==> config.mk <==
export PLATFORM = asap7
export DESIGN_NAME = operand_addr_reg
export DESIGN_NICKNAME = d
export VERILOG_FILES = /design/src/rtl/operand_addr_reg.sv
export SDC_FILE = /design/constraint.sdc
export NUM_CORES = 1
export LEC_CHECK = 0
export BUFFER_PORTS_ARGS = -buffer_cell BUFx2_ASAP7_75t_R
export CAP_MARGIN = 20
export CORE_MARGIN = 2.5
export CORE_UTILIZATION = 34
export CORNER = WC
export CTS_CLUSTER_DIAMETER = 20
export DETAILED_ROUTE_END_ITERATION = 8
export PLACE_DENSITY = 0.69
export SLEW_MARGIN = 10
export SYNTH_ARGS = -nofsm -noshare
export SYNTH_HDL_FRONTEND = slang
export SYNTH_SLANG_ARGS = --single-unit
==> constraint.sdc <==
# times in ps, capacitances in fF
create_clock -name clk -period 780 [get_ports clk]
set_input_delay 117 -clock clk [delete_from_list [all_inputs] [get_ports clk]]
set_output_delay 117 -clock clk [all_outputs]
set_load 1 [all_outputs]
==> src/rtl/operand_addr_reg.sv <==
// Registered operand-address unit: direct, PC-relative, post-increment and (optional) memory-indirect modes.
// Define OPERAND_ADDR_INDIRECT_EN to build the indirect mode and its FETCH state; otherwise mode 10 acts as direct.
module operand_addr_reg #(
  parameter int unsigned INSTR_W = 8,
  parameter int unsigned ADDR_W  = 4
) (
  input  logic               clk,
  input  logic               rst_n,
  input  logic               load_valid,
  output logic               load_ready,
  input  logic [INSTR_W-1:0] instruction,
  input  logic [1:0]         mode,
  input  logic [ADDR_W-1:0]  pc,
  input  logic               post_inc,
  output logic               mem_req,
  output logic [ADDR_W-1:0]  mem_raddr,
  input  logic               mem_rvalid,
  input  logic [ADDR_W-1:0]  mem_rdata,
  output logic [ADDR_W-1:0]  address,
  output logic               addr_valid
);

  localparam logic [1:0] MODE_REL = 2'b01;
  localparam logic [1:0] MODE_IND = 2'b10;
  localparam logic [1:0] MODE_INC = 2'b11;

  logic [ADDR_W-1:0] field;
  logic [ADDR_W-1:0] address_nxt;
  logic              addr_valid_nxt;
  logic              inc_armed;
  logic              inc_armed_nxt;

  assign field = instruction[ADDR_W-1:0];

  // Upper instruction bits carry opcode information that this unit does not decode.
`ifdef OPERAND_ADDR_INDIRECT_EN
  logic unused_ok;
  assign unused_ok = &{1'b0, instruction};
`else
  logic unused_ok;
  assign unused_ok = &{1'b0, instruction, mem_rvalid, mem_rdata};
`endif

  always_ff @(posedge clk or negedge rst_n) begin
    if (!rst_n) begin
      address    <= '0;
      addr_valid <= 1'b0;
      inc_armed  <= 1'b0;
    end else begin
      address    <= address_nxt;
      addr_valid <= addr_valid_nxt;
      inc_armed  <= inc_armed_nxt;
    end
  end

`ifdef OPERAND_ADDR_INDIRECT_EN
  typedef enum logic {IDLE = 1'b0, FETCH = 1'b1} state_t;

  state_t            state;
  state_t            state_nxt;
  logic              load_ready_nxt;
  logic              mem_req_nxt;
  logic [ADDR_W-1:0] mem_raddr_nxt;

  // Reset drops mem_req asynchronously so an in-flight read is abandoned.
  always_ff @(posedge clk or negedge rst_n) begin
    if (!rst_n) begin
      state      <= IDLE;
      load_ready <= 1'b1;
      mem_req    <= 1'b0;
      mem_raddr  <= '0;
    end else begin
      state      <= state_nxt;
      load_ready <= load_ready_nxt;
      mem_req    <= mem_req_nxt;
      mem_raddr  <= mem_raddr_nxt;
    end
  end

  always_comb begin
    state_nxt      = state;
    load_ready_nxt = load_ready;
    mem_req_nxt    = mem_req;
    mem_raddr_nxt  = mem_raddr;
    address_nxt    = address;
    addr_valid_nxt = addr_valid;
    inc_armed_nxt  = inc_armed;
    case (state)
      IDLE: begin
        if (load_valid && load_ready) begin
          inc_armed_nxt = (mode == MODE_INC);
          case (mode)
            MODE_REL: begin
              address_nxt    = pc + field;
              addr_valid_nxt = 1'b1;
            end
            MODE_IND: begin
              addr_valid_nxt = 1'b0;
              mem_raddr_nxt  = field;
              mem_req_nxt    = 1'b1;
              load_ready_nxt = 1'b0;
              state_nxt      = FETCH;
            end
            default: begin
              address_nxt    = field;
              addr_valid_nxt = 1'b1;
            end
          endcase
        end else if (post_inc && inc_armed && addr_valid) begin
          address_nxt = address + ADDR_W'(1);
        end
      end
      FETCH: begin
        if (mem_rvalid) begin
          address_nxt    = mem_rdata;
          addr_valid_nxt = 1'b1;
          mem_req_nxt    = 1'b0;
          load_ready_nxt = 1'b1;
          state_nxt      = IDLE;
        end
      end
      default: state_nxt = IDLE;
    endcase
  end
`else
  assign load_ready = 1'b1;
  assign mem_req    = 1'b0;
  assign mem_raddr  = '0;

  // Without the indirect path every accepted load resolves in one cycle.
  always_comb begin
    address_nxt    = address;
    addr_valid_nxt = addr_valid;
    inc_armed_nxt  = inc_armed;
    if (load_valid) begin
      inc_armed_nxt  = (mode == MODE_INC);
      addr_valid_nxt = 1'b1;
      if (mode == MODE_REL) begin
        address_nxt = pc + field;
      end else begin
        address_nxt = field;
      end
    end else if (post_inc && inc_armed && addr_valid) begin
      address_nxt = address + ADDR_W'(1);
    end
  end
`endif

endmodule
==> After elaboration in Yosys (flattened, before gate mapping) <==
Cells that the tools add are included.
W data, S select, Z words.
{ "word_totals": {"register_bits": 6, "latch_bits": 0, "mem_bits_rw": 0, "mem_bits_ro": 0, "inputBits": 23, "output_inout_bits": 11, "word_cells": 13, "memories": 0} }
{ "op_classes": {"n_addsub": 2, "multipliers": 0, "n_div": 0, "order_cmp": 0, "n_eq_ne": 2, "shift": 0, "muxes": 3, "bitwise": 0, "n_reduce_logical": 3} }
{ "op_table": {"columns": ["op", "count"], "rows": [
  ["$mux W4", 3],
  ["$add A4 B1 Y4 const B", 1],
  ["$add A4 B4 Y4", 1],
  ["$eq A2 B1 Y1 const B", 1],
  ["$eq A2 B2 Y1 const B", 1],
  ["$logic_and A1 B1 Y1", 2],
  ["$reduce_bool A2 Y1", 1]
]} }

==> Depth between registers and ports, before layout <==
Gate-level depths: netlist of the first run.
{ "logic_depth": {"ltp_word": 4, "ltp_mapped": 7} }

==> Worst setup path before layout of the first run <==
Ideal clock, no wire load.
{ "synth_path": {"path_type": "input -> register", "from": "in pc[1]", "to": "reg address[2]", "setup_ps": 34.9, "arrival_time_ps": 366.2, "slack_ps": 378.9, "path_stages": 7, "n_path_buf": 0, "path_cell_list": "INVx1 > FAx1 > XNOR2x2 > OR3x1 > XNOR2x2 > AND2x2 > AO21x1"} }
{ "synth_via": {"elab_chain_len": 3} }
{ "synth_rtl": {"columns": ["item", "line", "source"], "rows": [
  ["from (decl)", "13", "input logic [ADDR_W-1:0] pc,"],
  ["$add A4 B4 Y4", "139", "address_nxt = pc + field;"],
  ["$mux W4", "138", "if (mode == MODE_REL) begin"],
  ["$mux W4", "135", "if (load_valid) begin"],
  ["to (signal assigned)", "50", "address <= address_nxt;"],
  ["to (decl)", "19", "output logic [ADDR_W-1:0] address,"]
]} }
No other way between the ends.
A chain may end at the register's enable or synchronous reset.

==> Worst setup path after layout of the first run <==
{ "layout_path": {"from": "reg address[1]", "to": "reg address[3]"} }
{ "layout_via": {"elab_chain_len": 3} }
{ "layout_rtl": {"columns": ["item", "line", "source"], "rows": [
  ["$add A4 B1 Y4", "144", "address_nxt = address + ADDR_W'(1);"],
  ["$mux W4", "143", "end else if (post_inc && inc_armed && addr_valid) begin"],
  ["$mux W4", "135", null]
]} }
No other way between the ends. The select of a mux whose other input is x is not followed.

==> results of run 1 <==
==> registers in the layout, indices dropped and copies added (netlist names) <==
| signal | flops |
|---|---|
| inc_armed | 1 |
| addr_valid | 1 |
| address | 4 |
==> final timing paths <==
kind                                             start                endpoint  cells after the start
max in group asynchronous                        rst_n  address[2]$_DFFE_PN0P_                      1
worst max register to register  address[1]$_DFFE_PN0P_  address[3]$_DFFE_PN0P_                      5
worst min register to register  addr_valid$_DFFE_PN0P_  addr_valid$_DFFE_PN0P_                      1
worst min-delay path                             rst_n  address[3]$_DFFE_PN0P_                      1
worst max-delay path            address[1]$_DFFE_PN0P_  address[3]$_DFFE_PN0P_                      5
min in group clk                addr_valid$_DFFE_PN0P_  addr_valid$_DFFE_PN0P_                      1
==> area by class of cell <==
class                   instances  area share, %
clock buffers                   3           1.94
inverters                      14           5.43
tie cells                      12           4.66
repair buffers                 18           11.6
multi-input cells              48           46.8
well taps                      36           9.31
flip-flops and latches          6           20.2
==> metal layers <==
layer	global-route usage, %	part of all wire [%]
M3	4.40	42
M5	1.05	4.5
M6	0	0
M2	4.31	34
M4	2.97	19
M7	0	0
==> metrics by stage <==
step / std cells / instance area [um^2]
finish: 137 / 11.3
global route: 137 / 11.3
CTS: 137 / 11.3
detailed placement: 134 / 11.1
global placement: 134 / 11.1
floorplan: 87 / 9.27
==> cell usage in the layout (no fill, tap or decap) <==
master and count:
OR2x2_ASAP7_75t_R 1, OR4x1_ASAP7_75t_R 3, AND3x1_ASAP7_75t_R 4, AND2x2_ASAP7_75t_R 4, NAND2x1_ASAP7_75t_R 6, AO21x1_ASAP7_75t_R 4
XNOR2x2_ASAP7_75t_R 4, AO31x2_ASAP7_75t_R 1, DFFASRHQNx1_ASAP7_75t_R 6, FAx1_ASAP7_75t_R 1, INVx1_ASAP7_75t_R 14, OA222x2_ASAP7_75t_R 1
OR5x1_ASAP7_75t_R 1, XOR2x2_ASAP7_75t_R 1, OA211x2_ASAP7_75t_R 4, TIEHIx1_ASAP7_75t_R 7, BUFx2_ASAP7_75t_R 21, AND4x1_ASAP7_75t_R 1
TIELOx1_ASAP7_75t_R 5, AOI21x1_ASAP7_75t_R 1, OR3x1_ASAP7_75t_R 5, NOR2x1_ASAP7_75t_R 2, AO22x1_ASAP7_75t_R 1, OA21x2_ASAP7_75t_R 2
AO221x1_ASAP7_75t_R 1
==> kinds of logic (layout without fill, tap and decap cells) <==
logic type                 after synthesis  after routing  synth area share (%)
DFF                                      6              6                  25.7
and+or+nand+nor                         27             27                  27.7
adders and majority gates                1              1                  2.31
buffers and inverters                   21             35                  13.5
AOI/OAI and AO/OA                       15             15                  20.6
xor gates and xnor gates                 5              5                  9.08
other                                    2             12                 0.990
==> power by group <==
group / switching (mW) / internal (mW) / leakage (nW)
sequential: 0.000833 / 0.00686 / 14.6
combinational: 0.00429 / 0.00521 / 79.6
clock: 0.00230 / 0.00302 / 2.83
total: 0.00742 / 0.0151 / 97.0
==> run metrics, run 1 <==
Hold Violations, Final 0; wire length per cell after detailed routing around 1.5 um; Warnings, synthesis 1; proportion of synthesized flip-flops having asynchronous set or reset 100%; HPWL after detailed placement approximately 180 um; die extent in y between 10 and 15 um; Worst slew margin between 70 and 80%; DRT M2 WL roughly 70 um; fraction of layout instances using a drive strength above 1 38.6%; required time of the critical path 822 ps; number of nets with antenna violations after routing 0; Peak VDD IR ~1.0 mV; drt via density 5.09; Buf/Inv on CP 0; placer congestion estimate approximately 0.48; TritonCTS Buffers 3; library cell used as clock root buffer BUFx2_ASAP7_75t_R; worst path cell trace OR3x1 -> OR4x1 -> OA21x2 -> OR4x1 -> OA211x2; core region area approximately 24 um^2; run status finished clean; critical path's top delay family simple AND/OR/NAND/NOR gates; Slowest cell on crit path DFFASRHQNx1_ASAP7_75t_R; share of the cycle needed by the critical path after routing 50.0%; Die Outline Area roughly 100 um^2; final WL between 200 and 250 um; Util after Layout 46.2%; Post-layout nets between 100 and 150; total negative slack 0 ps; number of buffers added on ports 18; io pins 34; Clock Tree Buf Depth 2; clock transition at the registers of the reported paths between 15 and 20 ps; leading cell types by count after synthesis INVx1_ASAP7_75t_R (14), BUFx2_ASAP7_75t_R (6), DFFASRHQNx1_ASAP7_75t_R (6), NAND2x1_ASAP7_75t_R (6), OR3x1_ASAP7_75t_R (5); number of gates resized after cts 0; TritonCTS clock tree done; storage element area ~2.3 um^2; synthesized area per cell 0.115 um^2; most frequent cell on the critical path OR4x1_ASAP7_75t_R; RSZ-0062 raised after global routing no; critical-path maximum fanout 4; n_diodes 0; number of different library cells in the post-synthesis netlist 26; type of origin of the critical path register; power per cell area roughly 2000 nW/um^2; dominant synthesized flop cell DFFASRHQNx1_ASAP7_75t_R; routed wire length on M4 between 30 and 40 um; crit path setup slack, layout slightly below 400 ps; Worst Path Class, Setup register to register; mapped cell area between 8 and 9 um^2; number of core rows 18; setup slack on the worst flop-to-flop path 390 ps; type of the tightest min-delay check primary input to asynchronous set/reset pin; number of vias in the routed layout 697; final critical-path required period between 300 and 400 ps; aggregate global routing overflow 0; number of fill cells 153; sequential-to-total area share from yosys stat 25.7%; initial DRC count 30; number of setup buffers added after CTS 0; slew at the pin with the worst max-slew slack 91.9 ps; static leakage a little under 100 nW; CP arrival roughly 430 ps; number of max-capacitance violations reported 0; Area growth syn-to-layout 27.6%; hold_buf cts 0; post-route worst hold slack just over 60 ps; Clock Sink Count 6; DIE WIDTH a little over 10 um; clock skew ~3 ps; pin count of the biggest net entering global routing 10; Tot Pwr roughly 23 uW; Setup WS pre-CTS approximately 340 ps; GR Util All Layers between 2 and 3%; number of iterations in the first detailed-routing pass 2; clock latency of the later-clocked register in the worst-skew pair just over 50 ps; most common cell in the netlist INVx1_ASAP7_75t_R; CP peak stage delay around 110 ps; Final setup violation count 0; number of global-route vias before repair between 700 and 800; max frequency ~2600 MHz; number of flip-flops and latches in the synthesized netlist 6; global-route wire length before repair approximately 330 um; count of final max-slew check failures 0; remaining routing DRC violations 0; area share of the largest cell type after synthesis ~26%; initial core utilization between 30% and 40%; CP Capture Type register; H-Tree Depth 1; M3 wire len approximately 84 um; area taken by multi-input logic gates ~5.3 um^2; leading area contributor after synthesis DFFASRHQNx1_ASAP7_75t_R; cell types with the largest area share after synthesis DFFASRHQNx1_ASAP7_75t_R (26%), XNOR2x2_ASAP7_75t_R (7.3%), INVx1_ASAP7_75t_R (6.9%); Post-Synthesis Cells slightly below 80
Power figures use the tool's default switching activity.
==> inputs of run 2 (changes only) <==
--- a/config.mk
+++ b/config.mk
@@ -12,7 +12,7 @@
 export CORNER = WC
 export CTS_CLUSTER_DIAMETER = 20
 export DETAILED_ROUTE_END_ITERATION = 8
-export PLACE_DENSITY = 0.69
+export PLACE_DENSITY = 0.72
 export SLEW_MARGIN = 10
 export SYNTH_ARGS = -nofsm -noshare
 export SYNTH_HDL_FRONTEND = slang
==> constraint.sdc (replaced) <==
# times in ps, capacitances in fF
create_clock -name clk -period 320 [get_ports clk]
set_input_delay 48 -clock clk [delete_from_list [all_inputs] [get_ports clk]]
set_output_delay 48 -clock clk [all_outputs]
set_load 1 [all_outputs]
==> run 2 against run 1 <==
  * The flow now finishes with violations (setup timing)
  * Critical path depth did not move
  * Largest power group unchanged
  * Non-clock buffer count is 24 higher
  * Global-route usage up 0.063 points
  * Die area did not move
  * Fmax grew 9.5%
  * Clock power increased by 150%
  * Critical endpoint unchanged
  * Worst setup slack got worse by 430 ps
==> run metrics, run 2 (synthesized netlist as in run 1, its figures left out) <==
final critical-path required period 356 ps (-33.8 ps); static leakage 126 nW (+30%); DIE WIDTH 10.1 um (unchanged); Final Non-Filler Cells 161 (+18%); die extent in y 10.1 um (unchanged); share of the cycle needed by the critical path after routing 111% (+61 points); number of fill cells 175 (+14%); Clock Sink Count 6 (unchanged); final cell area excluding filler cells 13.2 um^2 (+17%); number of placed instances, taps included 153 (+14%); n_diodes 0 (unchanged); violations in the final reports setup timing; H-Tree Depth 1 (unchanged); most common cell after layout, fill and taps aside BUFx2_ASAP7_75t_R; final WL 211 um (+5.0%); Buf/Inv on CP 0 (unchanged); global-route wire length before repair 330 um (unchanged); Worst Path Class, Setup register to register; max frequency 2810 MHz (+9.5%); Top Registers address: 4 flops, addr_valid: 1 flops, inc_armed: 1 flops; initial DRC count 4 (-87%); type of the tightest min-delay check primary input to asynchronous set/reset pin; commonest cells after routing, fill and taps aside BUFx2_ASAP7_75t_R (43), INVx1_ASAP7_75t_R (12), TIEHIx1_ASAP7_75t_R (7); Final setup violation count 2 (+2); Post-DP Area 12.6 um^2 (+14%); power per cell area 4640 nW/um^2 (+130%); CP peak stage delay 92 ps (-17 ps); HPWL after detailed placement 198 um (+8.8%); type of origin of the critical path register; critical-path maximum fanout 2 (-2); Worst slew margin 80.9% (+9.6 points); number of gates resized after cts 0 (unchanged); CP Capture Type register; M3 wire len 99 um (+18%); pin count of the biggest net entering global routing 7 (-3); GR Util All Layers 2.61% (+0.063 points); Peak VDD IR 2.14 mV (+100%); Die Outline Area 102 um^2 (unchanged); critical path's top delay family simple AND/OR/NAND/NOR gates; number of vias in the routed layout 775 (+11%); worst path cell trace OR3x1 -> OR4x1 -> OA21x2 -> OR4x1 -> OA211x2; clock skew 3.12 ps (+0.207 ps); io pins 34 (unchanged); most frequent cell on the critical path OR4x1_ASAP7_75t_R; remaining routing DRC violations 0 (unchanged); number of global-route vias before repair 810 (+14%); placer congestion estimate 0.487 (+1.5%); setup slack on the worst flop-to-flop path -36 ps (-426 ps); RSZ-0062 raised after global routing yes; wire length per cell after detailed routing 1.31 um (-11%); number of max-capacitance violations reported 0 (unchanged); Slowest cell on crit path DFFASRHQNx1_ASAP7_75t_R; storage element area 2.27 um^2 (unchanged); clock latency of the later-clocked register in the worst-skew pair 52 ps (about the same); library cell used as clock root buffer BUFx2_ASAP7_75t_R; crit path setup slack, layout -36.2 ps (-426 ps); aggregate global routing overflow 0 (unchanged); slew at the pin with the worst max-slew slack 61.2 ps (-30.7 ps); Clock Tree Buf Depth 2 (unchanged); TritonCTS Buffers 3 (unchanged); CP arrival 399 ps (-33 ps); TritonCTS clock tree done; run status finished, violations left; Area growth syn-to-layout 48.9%; count of final max-slew check failures 0 (unchanged); topmost layer with routed signal wires M5; number of nets with antenna violations after routing 0 (unchanged); clock transition at the registers of the reported paths 19 ps (about the same); routed wire length on M4 33 um (-13%); required time of the critical path 363 ps (-459 ps); drt via density 4.81 (-5.4%); Setup WS pre-CTS -48.7 ps (-388 ps); number of core rows 18 (unchanged); Hold Violations, Final 0 (unchanged); number of buffers added on ports 18 (unchanged); area taken by multi-input logic gates 5.34 um^2 (+1.1%); register name with the most flops address; DRT M2 WL 67 um (-1.5%); core region area 24.4 um^2 (unchanged); max FFs per register 4 (unchanged); number of iterations in the first detailed-routing pass 2 (unchanged); total negative slack -50.7 ps (-50.7 ps); fraction of layout instances using a drive strength above 1 52.8% (+14 points); initial core utilization 36.2% (unchanged); Post-layout nets 151 (+19%)
## run 2: changes by cell type in the layout (fill, tap and decap cells not counted), sizes merged
cell	before	now
BUF	21	45
## run 2: worst paths after layout
check,depth (start not counted),startpoint,endpoint
setup / recovery,5,address[2]$_DFFE_PN0P_,address[3]$_DFFE_PN0P_
hold reg to reg,2,inc_armed$_DFFE_PN0P_,inc_armed$_DFFE_PN0P_
min in group clk,3,mode[1],inc_armed$_DFFE_PN0P_
setup reg to reg,5,address[2]$_DFFE_PN0P_,address[3]$_DFFE_PN0P_
max in group asynchronous,2,rst_n,address[1]$_DFFE_PN0P_
hold / removal,2,rst_n,address[3]$_DFFE_PN0P_
## run 2: final cells by class
type	count	share of cell area [%]
Timing Repair Buffer	42	23.5
Sequential cell	6	17.3
Tap cell	36	7.98
Multi-Input combinational cell	48	40.6
Clock buffer	3	1.66
Tie cell	12	3.99
Inverter	14	4.99
## run 2: power by group
| part | switching [mW] | internal (mW) | total (mW) |
|---|---|---|---|
| clock | 0.00580 | 0.00738 | 0.0132 |
| combinational | 0.0127 | 0.0169 | 0.0297 |
| sequential | 0.00138 | 0.0167 | 0.0181 |
| total | 0.0199 | 0.0410 | 0.0610 |
## run 2: stage by stage
stage	total power, mW	hold slack (ps)	util [%]
after floorplan	0.0372	19.8	-
after global placement	0.0464	46.5	51.5
after detailed placement	0.0468	46.7	51.5
after CTS	0.0609	13.1	53.6
after global routing	0.0632	14.1	53.9
final	0.0610	13.1	53.9
## run 2: worst reg2reg max path, delay by kind of cell (launching register included)
| kind | cells | stage delay (ps) |
|---|---|---|
| compound gates | 2 | 92 |
| flops | 1 | 92 |
| simple gates | 3 | 164 |
## run 2: repair_timing
action,4_1_cts,5_1_grt
endpoints found under the setup margin,2,2
setup buffers,3,1
hold buffers,1,0
pin swaps,3,2
cloned,0,0
endpoints found under the hold margin,6,0
## run 2: layer usage
layer | up-vias | track usage [%]
M3 | 33 | 5.31
M4 | 12 | 2.69
M2 | 394 | 3.59
M6 | 0 | 0
M5 | 0 | 1.34
M1 | 336 | -
M7 | - | 0
